[src/rtl/mem_port_arbiter.sv]
// Shares one memory port between the fetch and load/store requesters. Only one
// transaction is in flight at a time. Data normally wins a conflict, but a
// streak counter limits how many data grants can pass a waiting fetch.
module mem_port_arbiter #(
    parameter int AW          = 30,
    parameter int DW          = 64,
    parameter int MAX_DSTREAK = 4
) (
    input  logic            clk,
    input  logic            reset,
    input  logic            i_req,
    input  logic [AW-1:0]   i_addr,
    output logic            i_ready,
    output logic            i_rvalid,
    output logic [DW-1:0]   i_rdata,
    input  logic            d_req,
    input  logic            d_we,
    input  logic [AW-1:0]   d_addr,
    input  logic [DW-1:0]   d_wdata,
    input  logic [DW/8-1:0] d_be,
    output logic            d_ready,
    output logic            d_rvalid,
    output logic [DW-1:0]   d_rdata,
    output logic            m_req,
    output logic            m_we,
    output logic [AW-1:0]   m_addr,
    output logic [DW-1:0]   m_wdata,
    output logic [DW/8-1:0] m_be,
    input  logic            m_gnt,
    input  logic            m_rvalid,
    input  logic [DW-1:0]   m_rdata,
    output logic            err
);

    localparam int SW = $clog2(MAX_DSTREAK + 1);
    localparam logic [SW-1:0] STREAK_MAX = SW'(MAX_DSTREAK);

    typedef enum logic [2:0] {
        IDLE,
        ISSUE_I,
        ISSUE_D,
        WAIT_I,
        WAIT_D
    } state_t;

    state_t         state_q, state_d;
    logic [SW-1:0]  streak_q, streak_d;
    logic           err_q, err_d;

    logic           arb;
    logic           d_elig;
    logic           i_win;
    logic           d_win;
    logic           in_issue;
    logic           in_wait;

    // Next state, streak/error update and all combinational port outputs.
    always_comb begin
        state_d  = state_q;
        streak_d = streak_q;
        err_d    = err_q;
        arb      = 1'b0;
        d_elig   = d_req;
        i_win    = 1'b0;
        d_win    = 1'b0;
        in_issue = (state_q == ISSUE_I) || (state_q == ISSUE_D);
        in_wait  = (state_q == WAIT_I) || (state_q == WAIT_D);

        m_req    = 1'b0;
        m_we     = 1'b0;
        m_addr   = '0;
        m_wdata  = '0;
        m_be     = '0;
        i_ready  = 1'b0;
        d_ready  = 1'b0;
        i_rvalid = 1'b0;
        d_rvalid = 1'b0;
        i_rdata  = '0;
        d_rdata  = '0;

        case (state_q)
            IDLE: begin
                arb = 1'b1;
            end
            ISSUE_I: begin
                m_req   = 1'b1;
                m_addr  = i_addr;
                m_be    = '1;
                i_ready = m_gnt;
                if (m_gnt) begin
                    state_d = WAIT_I;
                end
            end
            ISSUE_D: begin
                m_req   = 1'b1;
                m_we    = d_we;
                m_addr  = d_addr;
                m_wdata = d_wdata;
                m_be    = d_be;
                d_ready = m_gnt;
                if (m_gnt) begin
                    if (d_we) begin
                        // The accepted write is still on d_req this cycle;
                        // masking it stops it being granted twice.
                        arb    = 1'b1;
                        d_elig = 1'b0;
                    end else begin
                        state_d = WAIT_D;
                    end
                end
            end
            WAIT_I: begin
                i_rvalid = m_rvalid;
                if (m_rvalid) begin
                    i_rdata = m_rdata;
                    arb     = 1'b1;
                end
            end
            WAIT_D: begin
                d_rvalid = m_rvalid;
                if (m_rvalid) begin
                    d_rdata = m_rdata;
                    arb     = 1'b1;
                end
            end
            default: begin
                state_d = IDLE;
            end
        endcase

        if (arb) begin
            i_win = i_req && (!d_elig || (streak_q == STREAK_MAX));
            d_win = d_elig && !i_win;
            if (d_win) begin
                state_d = ISSUE_D;
                // A data win that passes a waiting fetch extends the streak;
                // it cannot exceed the limit because fetch wins at the limit.
                if (i_req) begin
                    streak_d = streak_q + SW'(1);
                end
            end else if (i_win) begin
                state_d  = ISSUE_I;
                streak_d = '0;
            end else begin
                state_d = IDLE;
            end
        end

        if ((m_rvalid && !in_wait) || (m_gnt && !in_issue)) begin
            err_d = 1'b1;
        end

        // Reset takes precedence over any handshake seen in the same cycle.
        if (reset) begin
            m_req    = 1'b0;
            m_we     = 1'b0;
            m_addr   = '0;
            m_wdata  = '0;
            m_be     = '0;
            i_ready  = 1'b0;
            d_ready  = 1'b0;
            i_rvalid = 1'b0;
            d_rvalid = 1'b0;
            i_rdata  = '0;
            d_rdata  = '0;
        end
    end

    // State, streak and sticky error registers with synchronous reset.
    always_ff @(posedge clk) begin
        if (reset) begin
            state_q  <= IDLE;
            streak_q <= '0;
            err_q    <= 1'b0;
        end else begin
            state_q  <= state_d;
            streak_q <= streak_d;
            err_q    <= err_d;
        end
    end

    assign err = err_q;

endmodule

[config.mk]
export PLATFORM = asap7
export DESIGN_NAME = mem_port_arbiter
export DESIGN_NICKNAME = d
export VERILOG_FILES = /design/src/rtl/mem_port_arbiter.sv
export SDC_FILE = /design/constraint.sdc
export NUM_CORES = 1
export LEC_CHECK = 0
export BUFFER_PORTS_ARGS = -buffer_cell BUFx4_ASAP7_75t_R
export CAP_MARGIN = 40
export CORE_AREA = 0.8 0.8 14.3 14.5
export CORNER = TC
export CTS_CLUSTER_SIZE = 14
export DETAILED_ROUTE_END_ITERATION = 10
export DIE_AREA = 0 0 15.1 15.3
export PLACE_DENSITY = 0.65
export SYNTH_ARGS = -nofsm -noshare
export SYNTH_HDL_FRONTEND = slang
export SYNTH_SLANG_ARGS = --single-unit
[constraint.sdc]
# times in ps, capacitances in fF
create_clock -name clk -period 220 [get_ports clk]
set_input_delay 22 -clock clk [delete_from_list [all_inputs] [get_ports clk]]
set_output_delay 22 -clock clk [all_outputs]
set_load 2 [all_outputs]
==> results.cfg, run 1 <==
[global_route]
track_usage_pct = 10.02
grtUsagem3_pct = 19.85
grt_pass1_wl_microns = 2928
grt_max_degree = 37
m4_usage_pct = 8.449
grt_pass1_vias = 5374
grt_busiest_layer = M3
use_m2_pct = 16.61
grt_overflow = 0

[final_layout]
drive_above_1_share_pct = 90.82
regArea_sq_um = 2.041
fill_cells = 828
fin_cells = 917
multi_input_area_sq_um = 35.08
diodes = 0
syn_to_final_growth_pct = 203.3
fin_nets = 1021

[cts]
holdBufCountCts = 0
clk_latency_ps = 46
cts_tree = done
cts.path.max_buffers = 2
cts_made_buffers = 3
cts.sinks = 7
ctsHtreeMaxLevel = 1
path_clk_slew_ps = 13
cts-root-buf = BUFx4

[detailed_routing]
first_iter_violations = 70
drtAntennaViolNets = 0
drc = 0
m3WireLength_microns = 950
viasPerCell = 5.896
wl_per_cell_microns = 2.333
drtPass1Iterations = 4
m2_length_microns = 626
drt_wl_total_microns = 2139
wl_m4_microns = 381
num_vias = 5407

[worst_setup_path]
required_ps = 198
crit_arrival_ps = 279
crit_type = flip-flop to output port
critPathMaxFanout = 6
crit_path_start_kind = flip-flop
reg2reg_depth = 9
crit_path_end_kind = output port

[floorplanning]
io_pins = 440
die_w_microns = 15.10
die_area_sq_um = 231.0
start_util_pct = 18.27
die_h_microns = 15.30
core_area_sq_um = 181.5
rows = 50

[sta]
hold_viol = 0
rsz0062_at_grt = true
setup_viol = 242
period_needed_ps = 300.6
max_freq_mhz = 3327
skew_ps = 1.061
fin_ws_ps = -80.61
worst_pin_slew_ps = 54.27
whs_ps = 10.37
tns_ps = -17051
post-route-period-util_pct = 136.6
relSlewSlack_pct = 83.04
slew_viol_final = 0

[min_path]
min_path_type = input pin to flip-flop
whs_path_depth = 3

[placement]
portBuffers = 439
dpl.cell_count = 875
place.gp.congestion = 0.6032
hpwl_microns = 1666

[pwr]
cellPowerDensity_mw_per_mm2 = 11280
p_leak_nw = 171.4
p_total_mw = 1.134
ir_drop_mv = 3.694

[logic_synthesis]
synth_largest_area_cell = AND2x2
ys_types = 29
synth.cell_area_sq_um = 33.16
yosysWarnings = 1
synth_cells = 337
synth_area_leaders = AND2x2 51%, AO32x1 11%, DFFHQNx1 6.2%, BUFx3 3.7%, OA21x2 3.7%
synth_fp_nets = 540
synth.yosys.seq_area_share_pct = 6.157
syn_area_per_cell_sq_um = 0.09838
ys_ff_latch = 7
yosysTopAreaCellShare_pct = 51.45

[run_status]
violations = negative setup slack
outcome = complete, but fails checks

[job]
drv_cap = 0
critical path, stage by stage, from the launching register on:
cell      delay [ps]
DFFHQNx1          62
BUFx3             27
AND4x2            50
BUFx6f            27
BUFx2             27
AND2x4            21
BUFx6f            16
cell families (layout without fill, tap and decap cells):
group | count (synthesis) | after routing | share of synthesized area (%)
buf+inv | 46 | 525 | 11.79
xor+xnor | 3 | 3 | 1.451
compound gates | 61 | 61 | 21.94
simple gates | 220 | 221 | 58.66
flops | 7 | 7 | 6.157
path summary, 6_finish.rpt:
| kind | start | end | slack, ps |
|---|---|---|---|
| max | state_q[2] | m_wdata[29] | -81 |
| min | reset | err | 10 |
| max reg2reg | state_q[0] | state_q[0] | -46 |
| min reg2reg | err | err | 53 |
Yosys cell counts (all sizes together):
library cell  count
XOR2              1
AO21              5
AOI211            3
OA21             12
DFFHQN            7
AOI21             3
AND3             12
NOR2              4
OAI22             1
AO211             1
INV              10
NAND2             2
AND2            197
BUF              36
AO221             1
AND5              2
OA221             1
XNOR2             2
OAI21             2
OR3               2
AO32             30
OA211             2
AND4              1
stage by stage:
stage	setup slack (ps)	cell area (sq um)	util, %
2_1_floorplan	-11.29	38.27	-
3_3_place_gp	-40.43	85.35	47.02
3_5_place_dp	-39.86	85.35	47.02
4_1_cts	-86.30	94.11	51.85
5_1_grt	-88.56	100.6	55.40
6_report	-80.61	100.6	55.40
timing repair:
item,4_1_cts,5_1_grt
pin swaps,31,39
gates resized for setup,193,167
gates cloned,11,12
setup endpoints to repair,242,242
setup buffers,7,12
layout by cell type, fill, tap and decap left out, types with 4 or more instances in the layout:
| cell | n |
|---|---|
| AND3x1 | 8 |
| AO21x1 | 4 |
| BUFx12f | 5 |
| INVx1 | 7 |
| AND2x2 | 73 |
| AND2x4 | 124 |
| DFFHQNx1 | 7 |
| BUFx6f | 140 |
| OA21x2 | 12 |
| AND3x4 | 4 |
| AO32x1 | 30 |
| BUFx3 | 39 |
| NOR2x1 | 4 |
| BUFx4f | 15 |
| BUFx4 | 309 |
area by class of cell:
cell class / count / area share [%]
repair buffers: 511 / 59.33
multi-input cells: 285 / 34.88
well taps: 100 / 2.900
flip-flops and latches: 7 / 2.030
inverters: 10 / 0.4785
clock buffers: 4 / 0.3770
state kept, by name, summed over array words and instances (netlist names):
register	cells
err	1
state_q	3
streak_q	3
report_power, final:
part	total, mW	switching [mW]	internal, mW
Clock	0.0427	0.0139	0.0287
Combinational	1.02	0.400	0.621
Sequential	0.0695	0.0109	0.0586
layer usage:
| metal | vias up | part of all wire, % |
|---|---|---|
| M1 | 2081 | - |
| M2 | 2551 | 29 |
| M3 | 578 | 44 |
| M4 | 197 | 18 |
| M5 | 0 | 8.5 |
| M6 | 0 | 0 |
| M7 | - | 0 |
Note: power is estimated with default switching activity, not from simulation.
==> inputs of run 2 (changes only) <==
Settings changed: GPL_ROUTABILITY_DRIVEN set to 0.
Clock period 220 ps to 250 ps, I/O delays scaled along.
==> results.cfg, run 2 (synthesized netlist as in run 1, its figures left out) <==
[sta]
relSlewSlack_pct = 70.84
setup_viol = 240
slew_viol_final = 0
max_freq_mhz = 3320
skew_ps = 1.442
rsz0062_at_grt = true
worst_pin_slew_ps = 93.30
hold_viol = 0
post-route-period-util_pct = 120.5
whs_ps = 14.37
period_needed_ps = 301.2
fin_ws_ps = -51.16

[global_route]
grt_pass1_wl_microns = 3092
grt_pass1_vias = 5162
track_usage_pct = 10.86
grt_overflow = 0
grt_max_degree = 33

[worst_setup_path]
required_ps = 225
critPathMaxFanout = 6
crit_arrival_ps = 276
crit_path_end_kind = output port
worstReg2RegStart = state_q[0]
reg2reg_slack_ps = -28
crit_type = flip-flop to output port
r2r-end = streak_q[1]
reg2reg_depth = 9
crit_path_start_kind = flip-flop

[pwr]
p_leak_nw = 150.7
p_switching_uw = 373.4
cellPowerDensity_mw_per_mm2 = 10730
p_total_uw = 998.5
ir_drop_mv = 2.961
switching_share_pct = 37.40
p_clk_share_pct = 3.8
combPwrFrac_pct = 90.2
seqPwrFrac_pct = 6.1
p_int_uw = 625.0

[detailed_routing]
drc = 0
m3WireLength_microns = 917
wl_m4_microns = 430
wl_per_cell_microns = 2.490
m2_length_microns = 716
first_iter_violations = 73
viasPerCell = 5.933
drtPass1Iterations = 4
drtAntennaViolNets = 0
num_vias = 5352
drt_wl_total_microns = 2246

[floorplanning]
die_area_sq_um = 231.0
io_pins = 440
rows = 50
die_w_microns = 15.10
core_area_sq_um = 181.5
die_h_microns = 15.30
start_util_pct = 18.27

[cts]
cts_made_buffers = 3
cts-root-buf = BUFx4
clk_latency_ps = 46
cts.path.max_buffers = 2
ctsHtreeMaxLevel = 1
path_clk_slew_ps = 13
cts_tree = done
cts.sinks = 7

[placement]
portBuffers = 439
dp_slack_ps = -6.827
hpwl_microns = 1736

[final_layout]
final_common_cell = BUFx4
drive_above_1_share_pct = 90.40
fin_nets = 1006
layout_common_cells = 357 x BUFx4, 144 x AND2x2, 67 x BUFx6f, 53 x AND2x4, 36 x BUFx4f
syn_to_final_growth_pct = 180.7
diodes = 0
fill_cells = 836
final_util_pct = 51.26

[min_path]
whs_path_depth = 3
min_from = reset
holdPathEnd = err
min_path_type = input pin to flip-flop

[run_status]
violations = negative setup slack
outcome = complete, but fails checks

[job]
drv_cap = 0
## run 2: worst max-delay path, cell delays in order (launching register included)
cell and delay, ps:
DFFHQNx1 57, BUFx6f 21, AND4x2 38, BUFx6f 21, BUFx12f 20, BUFx12f 20, AO32x1 26, BUFx4f 20
## run 2: worst max-delay path by stage
stage,from,endpoint,slack (ps),cells past startpoint
6_report,state_q[0],m_addr[11],-51,7
5_1_grt,state_q[0],m_addr[9],-58,7
4_1_cts,state_q[0],d_rdata[50],-48,6
3_5_place_dp,state_q[1],i_rdata[48],-7,6
3_3_place_gp,state_q[0],m_addr[2],-6,5
2_1_floorplan,state_q[1],i_rdata[10],10,6
## run 2: layer usage
layer | vias up | share of wire [%] | track usage, %
M7 | - | 0 | 0
M6 | 0 | 0.045 | 0
M5 | 2 | 8.0 | 4.459
M4 | 218 | 19 | 10.17
M3 | 557 | 41 | 19.26
M2 | 2527 | 32 | 20.01
M1 | 2048 | - | -
## run 2: area by class of cell
| class | instances | area, sq um | area share [%] |
|---|---|---|---|
| timing repair buffer | 497 | 56.54 | 60.76 |
| tap | 100 | 2.916 | 3.134 |
| inverter | 10 | 0.4666 | 0.5014 |
| sequential | 7 | 2.041 | 2.194 |
| multi-input combinational | 284 | 30.71 | 33.00 |
| clock buffer | 4 | 0.3791 | 0.4074 |
## run 2: power by group through the flow
stage | Combinational (mW) | Sequential (mW) | Clock (mW)
after CTS | 0.838 | 0.0602 | 0.0385
after detailed placement | 0.685 | 0.0615 | 0
final | 0.900 | 0.0605 | 0.0376
after global placement | 0.687 | 0.0616 | 0
after floorplan | 0.367 | 0.0616 | 0
after global routing | 0.930 | 0.0612 | 0.0397
## run 2: through the flow
stage / TNS [ps] / instances / cell area [sq um]
3_5_place_dp: -350.9 / 859 / 79.61
5_1_grt: -12289 / 902 / 93.05
3_3_place_gp: -203.5 / 859 / 79.61
2_1_floorplan: 0 / 337 / 33.15
6_report: -10440 / 902 / 93.05
4_1_cts: -10077 / 897 / 87.68
## run 2: timing repair
action                                  CTS  global route
hold buffers                              2             0
cloned                                   19             3
endpoints found under the hold margin     1             0
pin swaps                                34            25
endpoints found under the setup margin  236           241
resized for setup                       135           132
setup buffers                            13             2
==> inputs of run 3 (changes only) <==
Settings changed: PLACE_DENSITY 0.65 to not set, RECOVER_POWER set to 25.
==> results.cfg, run 3 (synthesized netlist as in run 1, its figures left out) <==
[placement]
hpwl_microns = 1729
dp_slack_ps = -8.412
portBuffers = 439
place_area_sq_um = 79.61

[cts]
cts_made_buffers = 3
cts.sinks = 7
clk_latency_ps = 46
cts-root-buf = BUFx4
path_clk_slew_ps = 13
cts.path.max_buffers = 2
cts_tree = done
ctsHtreeMaxLevel = 1

[sta]
slew_viol_final = 0
post-route-period-util_pct = 122.2
rsz0062_at_grt = true
worst_pin_slew_ps = 94.35
tns_ps = -10302
period_needed_ps = 305.6
skew_ps = 1.356
hold_viol = 0
relSlewSlack_pct = 70.52
fin_ws_ps = -55.55
setup_viol = 240
max_freq_mhz = 3273

[floorplanning]
die_w_microns = 15.10
rows = 50
start_util_pct = 18.27
core_area_sq_um = 181.5
io_pins = 440
die_h_microns = 15.30
die_area_sq_um = 231.0

[global_route]
grt_pass1_vias = 5306
grt_overflow = 0
grt_max_degree = 35
track_usage_pct = 10.22
grt_pass1_wl_microns = 2979

[run_status]
outcome = complete, but fails checks
violations = negative setup slack

[worst_setup_path]
crit_end = d_rdata[27]
reg2reg_slack_ps = -26
slowest_delay_ps = 62
crit_path_end_kind = output port
critPathMaxFanout = 12
crit_path_start_kind = flip-flop
worstReg2RegStart = state_q[0]
reg2reg_depth = 8
crit_path_top_delay_cell = DFFHQNx1
r2r-end = streak_q[1]
crit_type = flip-flop to output port
crit_start = state_q[0]
crit_arrival_ps = 281
crit_chain = BUFx3 -> AND5x2 -> BUFx6f -> BUFx12f -> AND2x2 -> BUFx4
required_ps = 225

[final_layout]
fin_area_sq_um = 99.84
drive_above_1_share_pct = 90.46
final_util_pct = 55.00
final_common_cell = BUFx4
diodes = 0
layout_common_cells = 303 x BUFx4, 122 x BUFx6f, 101 x AND2x2, 96 x AND2x4, 36 x BUFx4f
fill_cells = 853
fin_nets = 1011
syn_to_final_growth_pct = 201.1

[job]
drv_cap = 0

[detailed_routing]
drtAntennaViolNets = 0
viasPerCell = 6.013
wl_per_cell_microns = 2.520
drc = 0
first_iter_violations = 78
drtPass1Iterations = 4
drt_wl_total_microns = 2286
num_vias = 5454

[min_path]
min_path_type = input pin to flip-flop
whs_path_depth = 3
min_from = reset

[pwr]
ir_drop_mv = 2.878
p_leak_nw = 171.3
cellPowerDensity_mw_per_mm2 = 10450
p_total_mw = 1.043
## run 3: cell count changes in the layout (fill, tap and decap cells not counted)
cell | previous run | this run
AND2x2 | 144 | 101
BUFx2 | 3 | 1
BUFx6f | 67 | 122
BUFx12f | 17 | 25
BUFx4 | 357 | 303
BUFx3 | 21 | 19
AND2x4 | 53 | 96
## run 3: where the power goes
part / leakage (nW) / switching, mW / internal [mW] / total (mW)
clock network: 0.426 / 0.0133 / 0.0253 / 0.0386
registers: 1.57 / 0.00900 / 0.0515 / 0.0605
logic: 169 / 0.364 / 0.580 / 0.944
total: 171 / 0.386 / 0.657 / 1.04
## run 3: final cells by class
class / instances / area (sq um) / area share (%)
repair buffers: 502 / 60.83 / 60.92
multi-input cells: 284 / 33.21 / 33.27
well taps: 100 / 2.916 / 2.921
flip-flops and latches: 7 / 2.041 / 2.044
inverters: 10 / 0.4666 / 0.4673
clock buffers: 4 / 0.3791 / 0.3797
## run 3: what timing repair did
item / 4_1_cts / 5_1_grt
setup buffers: 8 / 18
gates cloned: 10 / 15
endpoints found under the setup margin: 236 / 239
pin swaps: 21 / 52
gates resized for setup: 189 / 262
hold buffers: 0 / 0
## run 3: worst max-delay path, delay by kind of cell (launching register included)
kind	cells	cell delay, ps
buf+inv	4	97
flops	1	62
simple gates	2	71
## run 3: per-layer routing
layer	GRT usage, %	vias up	wire (microns)
M5	5.127	0	201
M6	0	0	0
M7	0	-	0
M2	18.62	2629	734
M4	7.694	220	356
M3	19.08	547	993
M1	-	2058	-
## run 3: worst min-delay path by stage
| stage | endpoint | slack [ps] |
|---|---|---|
| after detailed placement | err | 54 |
| after CTS | err | 13 |
| after global placement | err | 53 |
| after global routing | err | 14 |
| final | err | 13 |
| after floorplan | err | 20 |
## run 3: metrics by stage
stage | cells | hold slack, ps
2_1_floorplan | 337 | 19.71
3_3_place_gp | 859 | 52.93
3_5_place_dp | 859 | 53.94
4_1_cts | 881 | 13.10
5_1_grt | 907 | 13.52
6_report | 907 | 13.05
